--- src/rtl/pmem_arb_pkg.sv ---
// Shared widths, types and helpers for the cache-to-physical-memory arbiter.
package pmem_arb_pkg;

  localparam int unsigned ADDR_W      = 32;
  localparam int unsigned LINE_W      = 256;
  localparam int unsigned BEAT_W      = 64;
  localparam int unsigned BEATS       = LINE_W / BEAT_W;
  localparam int unsigned CNT_W       = $clog2(BEATS);
  localparam int unsigned OFFSET_BITS = $clog2(LINE_W / 8);

  typedef logic [BEAT_W-1:0]             beat_t;
  typedef logic [BEATS-1:0][BEAT_W-1:0]  line_t;
  typedef logic [CNT_W-1:0]              cnt_t;

  typedef enum logic [1:0] {IDLE, READ, WRITE, DONE} arb_state_t;
  typedef enum logic {REQ_I, REQ_D} arb_req_t;

  // Clear the byte-offset bits so every burst starts on a line boundary.
  function automatic logic [ADDR_W-1:0] line_align(input logic [ADDR_W-1:0] addr);
    return {addr[ADDR_W-1:OFFSET_BITS], OFFSET_BITS'(0)};
  endfunction

endpackage

--- src/rtl/pmem_burst_adaptor.sv ---
// Beat counter plus the shared line register used to assemble read beats
// and to serve write beats one slice at a time.
module pmem_burst_adaptor
  import pmem_arb_pkg::*;
(
  input  logic  clk,
  input  logic  rst,
  input  logic  clear,
  input  logic  load,
  input  line_t wline,
  input  logic  beat_en,
  input  logic  is_read,
  input  beat_t rbeat,
  output beat_t wbeat,
  output line_t line_c,
  output logic  last_c
);

  cnt_t  cnt_q;
  cnt_t  cnt_nxt;
  line_t line_q;

  assign cnt_nxt = cnt_q + CNT_W'(1);
  assign last_c  = (cnt_q == CNT_W'(BEATS - 1));

  // Line with the beat currently on the bus dropped into its slot.
  always_comb begin
    line_c        = line_q;
    line_c[cnt_q] = rbeat;
  end

  always_ff @(posedge clk or negedge rst) begin
    if (!rst) begin
      cnt_q  <= '0;
      line_q <= '0;
      wbeat  <= '0;
    end else begin
      if (clear) begin
        cnt_q <= '0;
      end else if (beat_en) begin
        cnt_q <= cnt_nxt;
      end
      if (load) begin
        line_q <= wline;
        wbeat  <= wline[0];
      end else if (beat_en) begin
        if (is_read) begin
          line_q <= line_c;
        end else begin
          // Preload the following slice so the write beat is a flop output.
          wbeat <= line_q[cnt_nxt];
        end
      end
    end
  end

endmodule

--- src/rtl/pmem_arbiter.sv ---
// Arbitrates I-cache and D-cache line requests onto one 4-beat pmem port.
// Define PMEM_ARB_RR_EN for round-robin on conflicts; otherwise D beats I.
module pmem_arbiter
  import pmem_arb_pkg::*;
(
  input  logic              clk,
  input  logic              rst,
  input  logic              imem_read,
  input  logic [ADDR_W-1:0] imem_address,
  output logic [LINE_W-1:0] imem_rdata,
  output logic              imem_resp,
  input  logic              dmem_read,
  input  logic              dmem_write,
  input  logic [ADDR_W-1:0] dmem_address,
  input  logic [LINE_W-1:0] dmem_wdata,
  output logic [LINE_W-1:0] dmem_rdata,
  output logic              dmem_resp,
  output logic              pmem_read,
  output logic              pmem_write,
  output logic [ADDR_W-1:0] pmem_address,
  output logic [BEAT_W-1:0] pmem_wdata,
  input  logic [BEAT_W-1:0] pmem_rdata,
  input  logic              pmem_resp
);

  arb_state_t state_q, state_nxt;
  arb_req_t   grant_q, grant_nxt;
  logic       start, wr_load, pick_d, d_req, i_req, beat_en, last_c;
  line_t      line_c;

  assign d_req   = dmem_read | dmem_write;
  assign i_req   = imem_read;
  assign beat_en = pmem_resp && ((state_q == READ) || (state_q == WRITE));

`ifdef PMEM_ARB_RR_EN
  arb_req_t last_q;

  // On a conflict, favour whichever requester was not granted last.
  assign pick_d = d_req && (!i_req || (last_q == REQ_I));

  always_ff @(posedge clk or negedge rst) begin
    if (!rst) begin
      last_q <= REQ_I;
    end else if (start) begin
      last_q <= grant_nxt;
    end
  end
`else
  assign pick_d = d_req;
`endif

  always_comb begin
    state_nxt = state_q;
    grant_nxt = grant_q;
    start     = 1'b0;
    wr_load   = 1'b0;
    case (state_q)
      IDLE: begin
        if (pick_d) begin
          start     = 1'b1;
          wr_load   = dmem_write;
          grant_nxt = REQ_D;
          state_nxt = dmem_write ? WRITE : READ;
        end else if (i_req) begin
          start     = 1'b1;
          grant_nxt = REQ_I;
          state_nxt = READ;
        end
      end
      READ, WRITE: begin
        if (beat_en && last_c) begin
          state_nxt = DONE;
        end
      end
      DONE:    state_nxt = IDLE;
      default: state_nxt = IDLE;
    endcase
  end

  always_ff @(posedge clk or negedge rst) begin
    if (!rst) begin
      state_q      <= IDLE;
      grant_q      <= REQ_D;
      pmem_read    <= 1'b0;
      pmem_write   <= 1'b0;
      pmem_address <= '0;
      imem_resp    <= 1'b0;
      dmem_resp    <= 1'b0;
      imem_rdata   <= '0;
      dmem_rdata   <= '0;
    end else begin
      state_q    <= state_nxt;
      grant_q    <= grant_nxt;
      pmem_read  <= (state_nxt == READ);
      pmem_write <= (state_nxt == WRITE);
      imem_resp  <= (state_nxt == DONE) && (grant_q == REQ_I);
      dmem_resp  <= (state_nxt == DONE) && (grant_q == REQ_D);
      if (start) begin
        pmem_address <= line_align(pick_d ? dmem_address : imem_address);
      end
      // Read data only changes when that requester's own read completes.
      if ((state_q == READ) && beat_en && last_c) begin
        if (grant_q == REQ_D) begin
          dmem_rdata <= line_c;
        end else begin
          imem_rdata <= line_c;
        end
      end
    end
  end

  pmem_burst_adaptor u_burst (
    .clk     (clk),
    .rst     (rst),
    .clear   (state_q == IDLE),
    .load    (wr_load),
    .wline   (dmem_wdata),
    .beat_en (beat_en),
    .is_read (state_q == READ),
    .rbeat   (pmem_rdata),
    .wbeat   (pmem_wdata),
    .line_c  (line_c),
    .last_c  (last_c)
  );

endmodule

--- config.mk ---
export PLATFORM = ihp-sg13g2
export DESIGN_NAME = pmem_arbiter
export DESIGN_NICKNAME = d
export VERILOG_FILES = /design/src/rtl/pmem_arb_pkg.sv /design/src/rtl/pmem_burst_adaptor.sv /design/src/rtl/pmem_arbiter.sv
export SDC_FILE = /design/constraint.sdc
export NUM_CORES = 1
export LEC_CHECK = 0
export BUFFER_PORTS_ARGS = -buffer_cell sg13g2_buf_2
export CORE_MARGIN = 20
export CORE_UTILIZATION = 59
export DETAILED_ROUTE_END_ITERATION = 6
export GPL_TIMING_DRIVEN = 0
export PLACE_DENSITY = 0.94
export SLEW_MARGIN = 15
export SYNTH_ARGS = -nofsm -noshare
export SYNTH_HDL_FRONTEND = slang
export SYNTH_SLANG_ARGS = --single-unit
--- constraint.sdc ---
create_clock -name clk -period 2.1 [get_ports clk]
set_clock_uncertainty 0.2 [all_clocks]
set_input_delay 0.105 -clock clk [delete_from_list [all_inputs] [get_ports clk]]
set_output_delay 0.105 -clock clk [all_outputs]
set_load 0.01 [all_outputs]
==> results of run 1 <==
[cells in the final DEF, fill, tap and decap left out]
master,n
nor2b_1,3
dfrbpq_1,868
nor2_2,4
a21oi_1,29
o21ai_1,416
buf_2,1104
and3_1,1
a22oi_1,322
or2_1,2
tielo,5
dlygate4sd3_1,388
nand2_2,1
mux4_1,64
buf_4,67
nand2_1,95
nor3_1,2
nand2b_2,1
nand3_1,1
mux2_1,704
and2_1,31
buf_1,366
buf_8,43
inv_1,291
nand2b_1,4
xor2_1,2
inv_4,1
nand3b_1,1
buf_16,152
antennanp,2
and4_1,3
nor2_1,12
[per-layer routing]
metal / part of all wire, % / vias up / GRT usage (%)
Metal1: - / 15610 / -
Metal3: 38 / 6143 / 34.8
Metal4: 21 / 676 / 11.4
Metal5: 2.0 / - / 0.896
Metal2: 39 / 20663 / 58.3
[report_power, final]
part	total (mW)	internal [mW]	switching, mW
logic	20.2	8.19	12.1
clock network	14.6	8.93	5.66
registers	32.7	29.8	2.90
[cell families after synthesis]
logic type	count (synthesis)	synth area share, %
other cells	1	0.0100
flops	868	58.7
simple gates	161	1.79
xor+xnor	2	0.0400
mux	768	21.0
buf+inv	599	8.14
compound gates	767	10.4
[repair_timing]
item                                    4_1_cts  5_1_grt
pin swaps                                     1        2
endpoints found under the setup margin      570      331
gates resized for setup                      73       40
hold endpoints to repair                    703        1
hold buffers                                388        1
setup buffers                                 0        2
[cells in the mapped netlist (all sizes together) (2+ instances only)]
cell      n
nand2b    5
mux2    704
and2     31
o21ai   416
nor2b     3
xor2      2
and4      3
dfrbpq  868
nand2    96
a21oi    29
inv     291
or2       2
buf     308
a22oi   322
nor3      2
nor2     16
mux4     64
[worst register-to-register path, stage delays in order (launching register included)]
cell,delay [ns]
dfrbpq_1,0.18
buf_4,0.10
buf_2,0.08
buf_2,0.13
nor2_2,0.11
o21ai_1,0.07
buf_4,0.13
buf_1,0.23
buf_2,0.18
buf_1,0.27
nand2_1,0.20
o21ai_1,0.09
[stage by stage]
step	power, mW	hold slack (ns)	setup slack (ns)
CTS	64.2	0.00949	0.000824
floorplan	40.8	0.00201	0.750
global placement	48.2	0.0731	-8.68
global route	68.2	-0.00769	-0.0392
detailed placement	49.2	0.0766	-0.733
finish	67.5	0.0614	-0.123
[worst paths after layout]
check | slack, ns | to | from
setup / recovery | -0.12 | pmem_address[23] | dmem_write
hold reg to reg | 0.10 | pmem_address[12] | pmem_address[12]
min in group asynchronous | 0.19 | pmem_read | rst
hold / removal | 0.06 | u_burst.line_q[191] | pmem_resp
setup reg to reg | -0.01 | pmem_address[30] | state_q[1]
max in group asynchronous | 0.12 | dmem_rdata[44] | rst
[sequential cells by signal (all words and copies together) (netlist names)]
name            flops
pmem_write          1
state_q             2
u_burst.cnt_q       2
pmem_read           1
imem_resp           1
dmem_rdata        256
imem_rdata        256
grant_q             1
u_burst.wbeat      64
u_burst.line_q    256
dmem_resp           1
pmem_address       27
[cell type report]
| class | instances | area (um2) | area share [%] |
|---|---|---|---|
| Antenna cell | 2 | 10.9 | 0.0113 |
| Buffer | 308 | 4310 | 4.49 |
| Clock buffer | 129 | 5850 | 6.09 |
| Clock inverter | 1 | 10.9 | 0.0113 |
| Inverter | 291 | 1580 | 1.65 |
| Multi-Input combinational cell | 1698 | 24100 | 25.1 |
| Sequential cell | 868 | 42500 | 44.2 |
| Tie cell | 5 | 36.3 | 0.0377 |
| Timing Repair Buffer | 1683 | 17700 | 18.4 |
==> impl_metrics.py, run 1 <==
metrics = {
    "sta": {
        "fin_tns_setup_ns": -0.711,
        "worst_pin_slew_ns": 0.603,
        "finalWorstPathRequiredPeriod_ns": 2.22,
        "finalCritPeriodShare_pct": 106,
        "drv_slew": 0,
        "final_hold_viol_count": 0,
        "number_of_max_fanout_violations_in_the_final_report": 1,
        "postLayoutSetupSlackWorst_ns": -0.123,
        "final-setup-viol-count": 13,
        "maxSlewHeadroom_pct": 76.0,
        "fmax_mhz": 450,
    },
    "flow_run": {
        "maxCapViolCount": 0,
    },
    "floorplan": {
        "floorplan.rows": 92,
        "placeableCoreArea_um2": 122000,
        "initial_utilization_pct": 59.5,
        "dieHeight_um": 391,
        "die_area_um2": 153000,
        "floorplan.die.width_um": 391,
        "tap-cell-count": 0,
        "number_of_top_level_pins": 1002,
    },
    "finish": {
        "drive_above_1_share_pct": 27.6,
        "finalNetCount": 5371,
        "layout.core_utilization_pct": 78.9,
        "area.growth.synth_to_final_pct": 32.6,
        "final_area_um2": 96100,
        "fillerInstances": 3428,
        "post_layout_instance_count_excluding_filler_cells": 4985,
    },
    "run_status": {
        "violations": "fanout limit, setup timing",
        "outcome": "finished, violations left",
    },
    "pwr": {
        "pwr_density_cell_nw_per_um2": 702,
        "vdd_ir_drop_max_mv": 11.7,
        "static-leakage-power_nw": 2740,
    },
    "logic_synthesis": {
        "ys.flop_type": "dfrbpq_1",
        "postSynthCellCount": 3166,
        "synth_area_per_cell_um2": 22.9,
        "post_synth_instance_area_um2": 72500,
        "synth.area.top_cells": "dfrbpq_1 (59%), mux2_1 (18%), o21ai_1 (5.2%)",
        "synth-seq-area-share_pct": 58.7,
        "ys_warn_count": 1,
        "post-synth-top-area-fraction_pct": 58.7,
        "yosysTopAreaCell": "dfrbpq_1",
        "synth.distinct_cells": 27,
        "ys_seq_elements": 868,
    },
    "cts": {
        "clock_pin_transition_on_the_worst_setup_and_hold_timing_paths_ns": 0.03,
        "cts_htree_levels": 4,
        "tritoncts": "built",
        "cts_buffer_depth": 3,
        "clock_sinks": 868,
        "clk_latency_ns": 0.38,
        "clock-root-buffer": "buf_16",
        "cts_buffers": 126,
    },
    "critical_path": {
        "cpPeakStageDelay_ns": 0.41,
        "cp_top_family": "buffers and inverters",
        "critical_path.n_buffers_inverters": 7,
        "critical_path_required_ns": 2.10,
        "timing.critical_path.slowest_stage_cell": "dlygate4sd3_1",
        "setup.worst_path.end_class": "flip-flop",
        "setup.worst_path.class": "in -> reg",
        "worst-r2r-cell-count": 11,
        "critPathMostFrequentCell": "buf_2",
        "cp-start-kind": "primary input",
        "worst_ep_arrival_time_ns": 2.23,
        "timing.critical_path.fanout_max": 8,
        "critical_path.cell_chain": "dlygate4sd3_1, buf_2, nor2_1, buf_2, buf_1, buf_1, buf_2, and2_1, a21oi_1, dlygate4sd3_1, o21ai_1",
        "crit_cells": 11,
    },
    "drt": {
        "viasPerCell": 8.64,
        "avgRoutedWirePerCell_um": 64.4,
        "drt_pass1_iterations": 6,
        "metal3_routed_wl_um": 121000,
        "drc": 0,
        "routed_length_on_metal2_um": 126000,
        "metal4_length_um": 67100,
        "drtIter0Drc": 7365,
        "final_antenna_net_count": 0,
        "detailroute.via_count": 43092,
        "routed_wire_length_um": 321000,
    },
    "placed_design": {
        "hpwlAfterDp_um": 201000,
        "placedInstanceArea_um2": 83600,
        "place_congestion": 0.667,
        "numPortBuffers": 920,
        "dp.cells": 4463,
    },
    "global_routing": {
        "grt_overflow": 0,
        "first_global_vias": 39245,
        "grt_start_max_net_pins": 17,
        "antenna_violations_before_repair": 1,
        "groute.usage.overall_pct": 25.5,
        "grt_first_pass_wirelength_um": 418000,
    },
    "min_path": {
        "hold_path_depth": 6,
        "worst_hold_path_type": "in -> reg",
    },
}
Power figures use the tool's default switching activity.
==> inputs of run 2 (changes only) <==
--- a/config.mk
+++ b/config.mk
@@ -5,11 +5,11 @@
 export SDC_FILE = /design/constraint.sdc
 export NUM_CORES = 1
 export LEC_CHECK = 0
-export BUFFER_PORTS_ARGS = -buffer_cell sg13g2_buf_2
+export CORE_ASPECT_RATIO = 0.8
 export CORE_MARGIN = 20
-export CORE_UTILIZATION = 59
+export CORE_UTILIZATION = 67
 export DETAILED_ROUTE_END_ITERATION = 6
-export GPL_TIMING_DRIVEN = 0
+export DONT_BUFFER_PORTS = 1
 export PLACE_DENSITY = 0.94
 export SLEW_MARGIN = 15
 export SYNTH_ARGS = -nofsm -noshare
==> run 2 against run 1 <==
Effect of this change:
- largest power group unchanged
- sequential power rose by 5%
- the run still ends with fanout limit, setup timing unresolved
- critical endpoint is now dmem_rdata[102]
- power fell by 2.9%
- sequential share of layout area rose by 4.8 points
- cell area fell by 9.8%
==> impl_metrics.py, run 2 (synthesized netlist as in run 1, its figures left out) <==
metrics = {
    "critical_path": {
        "critPathMostFrequentCell": "buf_1",
        "setup.worst_path.end_class": "asynchronous set/reset pin",
        "timing.rr.start": "state_q[0]",
        "cpPeakStageDelay_ns": 0.36,
        "worst_ep_arrival_time_ns": 2.11,
        "timing.critical_path.fanout_max": 8,
        "setup.worst_path.class": "in -> async",
        "timing.critical_path.slowest_stage_cell": "buf_1",
        "critical_path.cell_chain": "buf_8, dlygate4sd3_1, buf_1, buf_1, buf_1, buf_1, buf_1, buf_1, buf_1",
        "worstSetupStartpoint": "rst",
        "worst-r2r-cell-count": 8,
        "cp-start-kind": "primary input",
        "critical_path_required_ns": 2.05,
    },
    "pwr": {
        "vdd_ir_drop_max_mv": 15.6,
        "pwr_density_cell_nw_per_um2": 756,
        "static-leakage-power_nw": 2230,
        "power_frac_clock_pct": 22.3,
        "power.share.sequential_pct": 52.3,
        "swShare_pct": 30.9,
        "netSwitchingPower_mw": 20.2,
        "cell_internal_pwr_mw": 45.3,
        "power.combinational.fraction_pct": 25.4,
    },
    "cts": {
        "clock-root-buffer": "buf_16",
        "cts_htree_levels": 4,
        "cts_buffer_depth": 3,
        "clk_latency_ns": 0.37,
        "clock_sinks": 868,
        "clock_pin_transition_on_the_worst_setup_and_hold_timing_paths_ns": 0.03,
        "tritoncts": "built",
        "cts_buffers": 126,
    },
    "sta": {
        "postLayoutSetupSlackWorst_ns": -0.0580,
        "finalWorstPathRequiredPeriod_ns": 2.16,
        "drv_slew": 0,
        "worst_pin_slew_ns": 0.514,
        "final_hold_viol_count": 0,
        "rsz_0062_raised_after_global_routing": "true",
        "finalCritPeriodShare_pct": 103,
        "final-setup-viol-count": 12,
        "number_of_max_fanout_violations_in_the_final_report": 1,
        "fmax_mhz": 463,
        "maxSlewHeadroom_pct": 79.5,
        "timing.hold.ws_ns": 0.0577,
    },
    "placed_design": {
        "numPortBuffers": 0,
        "hpwlAfterDp_um": 165000,
        "dp.cells": 3398,
        "place_congestion": 0.650,
        "placedInstanceArea_um2": 72600,
    },
    "floorplan": {
        "floorplan.die.width_um": 408,
        "initial_utilization_pct": 67.8,
        "die_area_um2": 136000,
        "placeableCoreArea_um2": 107000,
        "number_of_top_level_pins": 1002,
        "tap-cell-count": 0,
        "dieHeight_um": 334,
        "floorplan.rows": 77,
    },
    "finish": {
        "fillerInstances": 2697,
        "final_area_um2": 86700,
        "post_layout_instance_count_excluding_filler_cells": 4041,
        "mostFrequentLayoutCell": "dfrbpq_1",
        "biggestRegsByFlops": "dmem_rdata x256, imem_rdata x256, u_burst.line_q x256",
        "drive_above_1_share_pct": 6.49,
        "finalNetCount": 4425,
        "layout.cells.most_common_list": "dfrbpq_1 (868), mux2_1 (704), dlygate4sd3_1 (493)",
        "area.growth.synth_to_final_pct": 19.6,
    },
    "min_path": {
        "worst_hold_startpoint": "pmem_rdata[24]",
        "worst_hold_path_type": "in -> reg",
        "hold_path_depth": 3,
    },
    "global_routing": {
        "groute.usage.overall_pct": 25.3,
        "grt_start_max_net_pins": 66,
        "antenna_violations_before_repair": 3,
        "first_global_vias": 35512,
        "grt_first_pass_wirelength_um": 372000,
        "grt_overflow": 0,
    },
    "run_status": {
        "outcome": "finished, violations left",
        "violations": "fanout limit, setup timing",
    },
    "flow_run": {
        "maxCapViolCount": 0,
    },
    "drt": {
        "detailroute.via_count": 40088,
        "viasPerCell": 9.92,
        "drt_pass1_iterations": 7,
        "drtIter0Drc": 7351,
        "routed_wire_length_um": 291000,
        "avgRoutedWirePerCell_um": 72.0,
        "drc": 0,
        "final_antenna_net_count": 0,
    },
}
-- run 2: cell types whose count changed in the layout (fill, tap and decap cells not counted), sizes merged --
cell	change
dlygate4sd3	+105
antennanp	+2
buf	-1051
-- run 2: worst paths after layout --
path / to / slack (ns)
worst min register to register: u_burst.line_q[88] / 0.13
worst min-delay path: u_burst.line_q[88] / 0.06
worst max-delay path: dmem_rdata[102] / -0.06
min in group asynchronous: u_burst.line_q[134] / 0.20
max in group clk: pmem_address[20] / -0.04
worst max register to register: u_burst.line_q[104] / -0.01
-- run 2: stage by stage --
step | power [mW] | setup TNS [ns] | utilization (%) | worst slack [ns]
after floorplan | 40.8 | 0 | - | 0.750
after global placement | 45.1 | 0 | 67.9 | 0.0211
after detailed placement | 46.0 | 0 | 67.9 | 0.00537
after CTS | 61.4 | 0 | 80.7 | 0.00352
after global routing | 66.0 | -0.281 | 81.2 | -0.0482
final | 65.6 | -0.541 | 81.2 | -0.0580
-- run 2: cell type report --
type                    instances  area [um2]  area share, %
flip-flops and latches        868       42500           49.0
repair buffers               1045       12600           14.5
multi-input cells            1698       24100           27.8
inverters                     291        1580           1.83
clock buffers                 129        5850           6.75
diodes                          4        21.8         0.0251
clock inverters                 1        10.9         0.0125
tie cells                       5        36.3         0.0418
-- run 2: worst max-delay path, delay by kind of cell --
kind     cells  cell delay, ns
buf+inv      9            1.99
-- run 2: repair_timing --
action,CTS,global route
resized for setup,1,47
setup buffers,0,4
endpoints found under the hold margin,934,12
pin swaps,0,3
endpoints found under the setup margin,20,238
hold buffers,481,12
-- run 2: layer usage --
metal	GRT usage, %	vias to the layer above	routed length, um
Metal5	0.354	-	6120
Metal4	12.4	992	65500
Metal3	33.1	6060	104000
Metal2	59.0	19296	116000
Metal1	-	13740	-
-- run 2: power by group through the flow --
| stage | Combinational, mW | Clock, mW | Sequential, mW |
|---|---|---|---|
| finish | 16.6 | 14.6 | 34.3 |
| global route | 16.8 | 14.8 | 34.4 |
| CTS | 14.1 | 13.7 | 33.6 |
| detailed placement | 12.4 | 0 | 33.6 |
| global placement | 11.7 | 0 | 33.4 |
| floorplan | 9.01 | 0 | 31.8 |
==> inputs of run 3 (changes only) <==
--- a/config.mk
+++ b/config.mk
@@ -11,6 +11,7 @@
 export DETAILED_ROUTE_END_ITERATION = 6
 export DONT_BUFFER_PORTS = 1
 export PLACE_DENSITY = 0.94
+export SKIP_LAST_GASP = 1
 export SLEW_MARGIN = 15
 export SYNTH_ARGS = -nofsm -noshare
 export SYNTH_HDL_FRONTEND = slang
==> run 3 against run 2 <==
Effect of this change:
- the flow still finishes with violations (fanout limit, setup timing)
- non-clock buffer count unchanged
- worst hold slack better by 0.0047 ns
- sequential share of layout area barely moved
- via count fell by 0.25%
- routed wire length shrank 0.12%
- critical path depth is 2 lower
- core utilization about the same
- combinational power about the same
==> impl_metrics.py, run 3 (synthesized netlist as in run 1, its figures left out) <==
metrics = {
    "finish": {
        "layout.cells.most_common_list": "dfrbpq_1 (868), mux2_1 (704), dlygate4sd3_1 (493)",
        "biggestRegsByFlops": "dmem_rdata x256, imem_rdata x256, u_burst.line_q x256",
        "area.growth.synth_to_final_pct": 19.6,
        "mostFrequentLayoutCell": "dfrbpq_1",
        "finalNetCount": 4425,
        "drive_above_1_share_pct": 6.44,
    },
    "run_status": {
        "outcome": "finished, violations left",
        "violations": "fanout limit, setup timing",
    },
    "global_routing": {
        "global_route.peak_usage_layer": "Metal2",
        "groute.usage.overall_pct": 25.3,
        "grt_start_max_net_pins": 66,
        "first_global_vias": 35512,
        "grt_use_metal3_pct": 33.1,
        "grt_use_metal2_pct": 59.0,
        "antenna_violations_before_repair": 3,
        "grt_first_pass_wirelength_um": 372000,
        "grtUsagemetal4_pct": 12.4,
        "grt_overflow": 0,
    },
    "cts": {
        "cts_htree_levels": 4,
        "tritoncts": "built",
        "cts_buffers": 126,
        "clock_pin_transition_on_the_worst_setup_and_hold_timing_paths_ns": 0.03,
        "clock-root-buffer": "buf_16",
        "clock_sinks": 868,
        "clk_latency_ns": 0.37,
        "cts_buffer_depth": 3,
    },
    "pwr": {
        "static-leakage-power_nw": 2230,
        "vdd_ir_drop_max_mv": 15.5,
        "pwr_density_cell_nw_per_um2": 756,
    },
    "drt": {
        "detailroute.via_count": 39989,
        "final_antenna_net_count": 0,
        "routed_wire_length_um": 291000,
        "viasPerCell": 9.90,
        "drtIter0Drc": 7331,
        "drc": 0,
        "avgRoutedWirePerCell_um": 72.0,
        "drt_pass1_iterations": 7,
    },
    "placed_design": {
        "place_congestion": 0.650,
        "hpwlAfterDp_um": 165000,
        "numPortBuffers": 0,
    },
    "sta": {
        "finalWorstPathRequiredPeriod_ns": 2.18,
        "final-setup-viol-count": 17,
        "maxSlewHeadroom_pct": 80.4,
        "final_hold_viol_count": 0,
        "number_of_max_fanout_violations_in_the_final_report": 1,
        "finalCritPeriodShare_pct": 104,
        "fmax_mhz": 459,
        "drv_slew": 0,
        "fin_tns_setup_ns": -0.622,
        "postLayoutSetupSlackWorst_ns": -0.0803,
        "timing.hold.ws_ns": 0.0624,
        "worst_pin_slew_ns": 0.492,
        "rsz_0062_raised_after_global_routing": "true",
    },
    "critical_path": {
        "timing.critical_path.slowest_stage_cell": "dlygate4sd3_1",
        "critical_path.n_buffers_inverters": 4,
        "setup.worst_path.end_class": "flip-flop",
        "regToRegSetupSlack_ns": -0.03,
        "setup.worst_path.class": "in -> reg",
        "critical_path_required_ns": 2.13,
        "timing.critical_path.fanout_max": 8,
        "cpPeakStageDelay_ns": 0.50,
        "cp_top_family": "buffers and inverters",
        "worst_ep_arrival_time_ns": 2.21,
        "cp-start-kind": "primary input",
        "critPathMostFrequentCell": "dlygate4sd3_1",
        "critical_path.cell_chain": "dlygate4sd3_1, or2_2, buf_1, a21oi_1, dlygate4sd3_1, o21ai_1, dlygate4sd3_1",
    },
    "floorplan": {
        "number_of_top_level_pins": 1002,
        "die_area_um2": 136000,
        "dieHeight_um": 334,
        "floorplan.die.width_um": 408,
        "placeableCoreArea_um2": 107000,
        "initial_utilization_pct": 67.8,
        "tap-cell-count": 0,
        "floorplan.rows": 77,
    },
    "min_path": {
        "worst_hold_path_type": "in -> reg",
    },
    "flow_run": {
        "maxCapViolCount": 0,
    },
}
-- run 3: cell types whose count changed in the layout (fill, tap and decap cells not counted), sizes merged --
cell / before / now
antennanp: 4 / 3
-- run 3: area by class of cell --
type                            instances  area (um2)
Inverter                              291        1580
Timing Repair Buffer                 1045       12600
Fill cell                            2700       20200
Multi-Input combinational cell       1698       24100
Clock buffer                          129        5850
Tie cell                                5        36.3
Antenna cell                            3        16.3
Sequential cell                       868       42500
Clock inverter                          1        10.9
-- run 3: path summary, 6_finish.rpt --
| kind | start | endpoint | cells after the start |
|---|---|---|---|
| worst max-delay path | dmem_write | pmem_address[20] | 7 |
| worst min-delay path | pmem_rdata[24] | u_burst.line_q[88] | 3 |
| worst max register to register | state_q[0] | u_burst.line_q[81] | 8 |
| worst min register to register | u_burst.line_q[215] | u_burst.line_q[215] | 2 |
| max in group asynchronous | rst | dmem_rdata[101] | 9 |
| min in group asynchronous | rst | u_burst.line_q[134] | 3 |
-- run 3: worst register-to-register path, stage by stage (launching register included) --
cell,delay [ns]
dfrbpq_1,0.22
nand2b_2,0.16
nor2_2,0.16
buf_4,0.20
buf_2,0.16
buf_2,0.18
a22oi_1,0.13
dlygate4sd3_1,0.45
o21ai_1,0.10
-- run 3: power breakdown --
part           switching, mW  internal (mW)
clock                   5.68           8.93
sequential              4.51           29.8
combinational           10.0           6.58
total                   20.2           45.3
-- run 3: through the flow --
step           cell area, um2  std cells  total power [mW]  utilization (%)  setup WS (ns)
6_report                86700       4040              65.5             81.1        -0.0803
2_1_floorplan           72500       3170              40.8                -          0.750
3_3_place_gp            72500       3397              45.1             67.9         0.0211
5_1_grt                 86700       4040              66.0             81.1        -0.0478
4_1_cts                 86300       4009              61.4             80.7        0.00352
3_5_place_dp            72600       3398              46.0             67.9        0.00537
-- run 3: what timing repair did --
item	in CTS	in global routing
pin swaps	0	3
resized for setup	1	44
hold buffers	481	12
setup buffers	0	4
hold endpoints to repair	934	12
endpoints found under the setup margin	20	238
-- run 3: layer usage --
layer   vias to the layer above  wire length, um
Metal1                    13731                -
Metal2                    19288           115000
Metal3                     5936           104000
Metal4                     1034            65600
Metal5                        -             6210
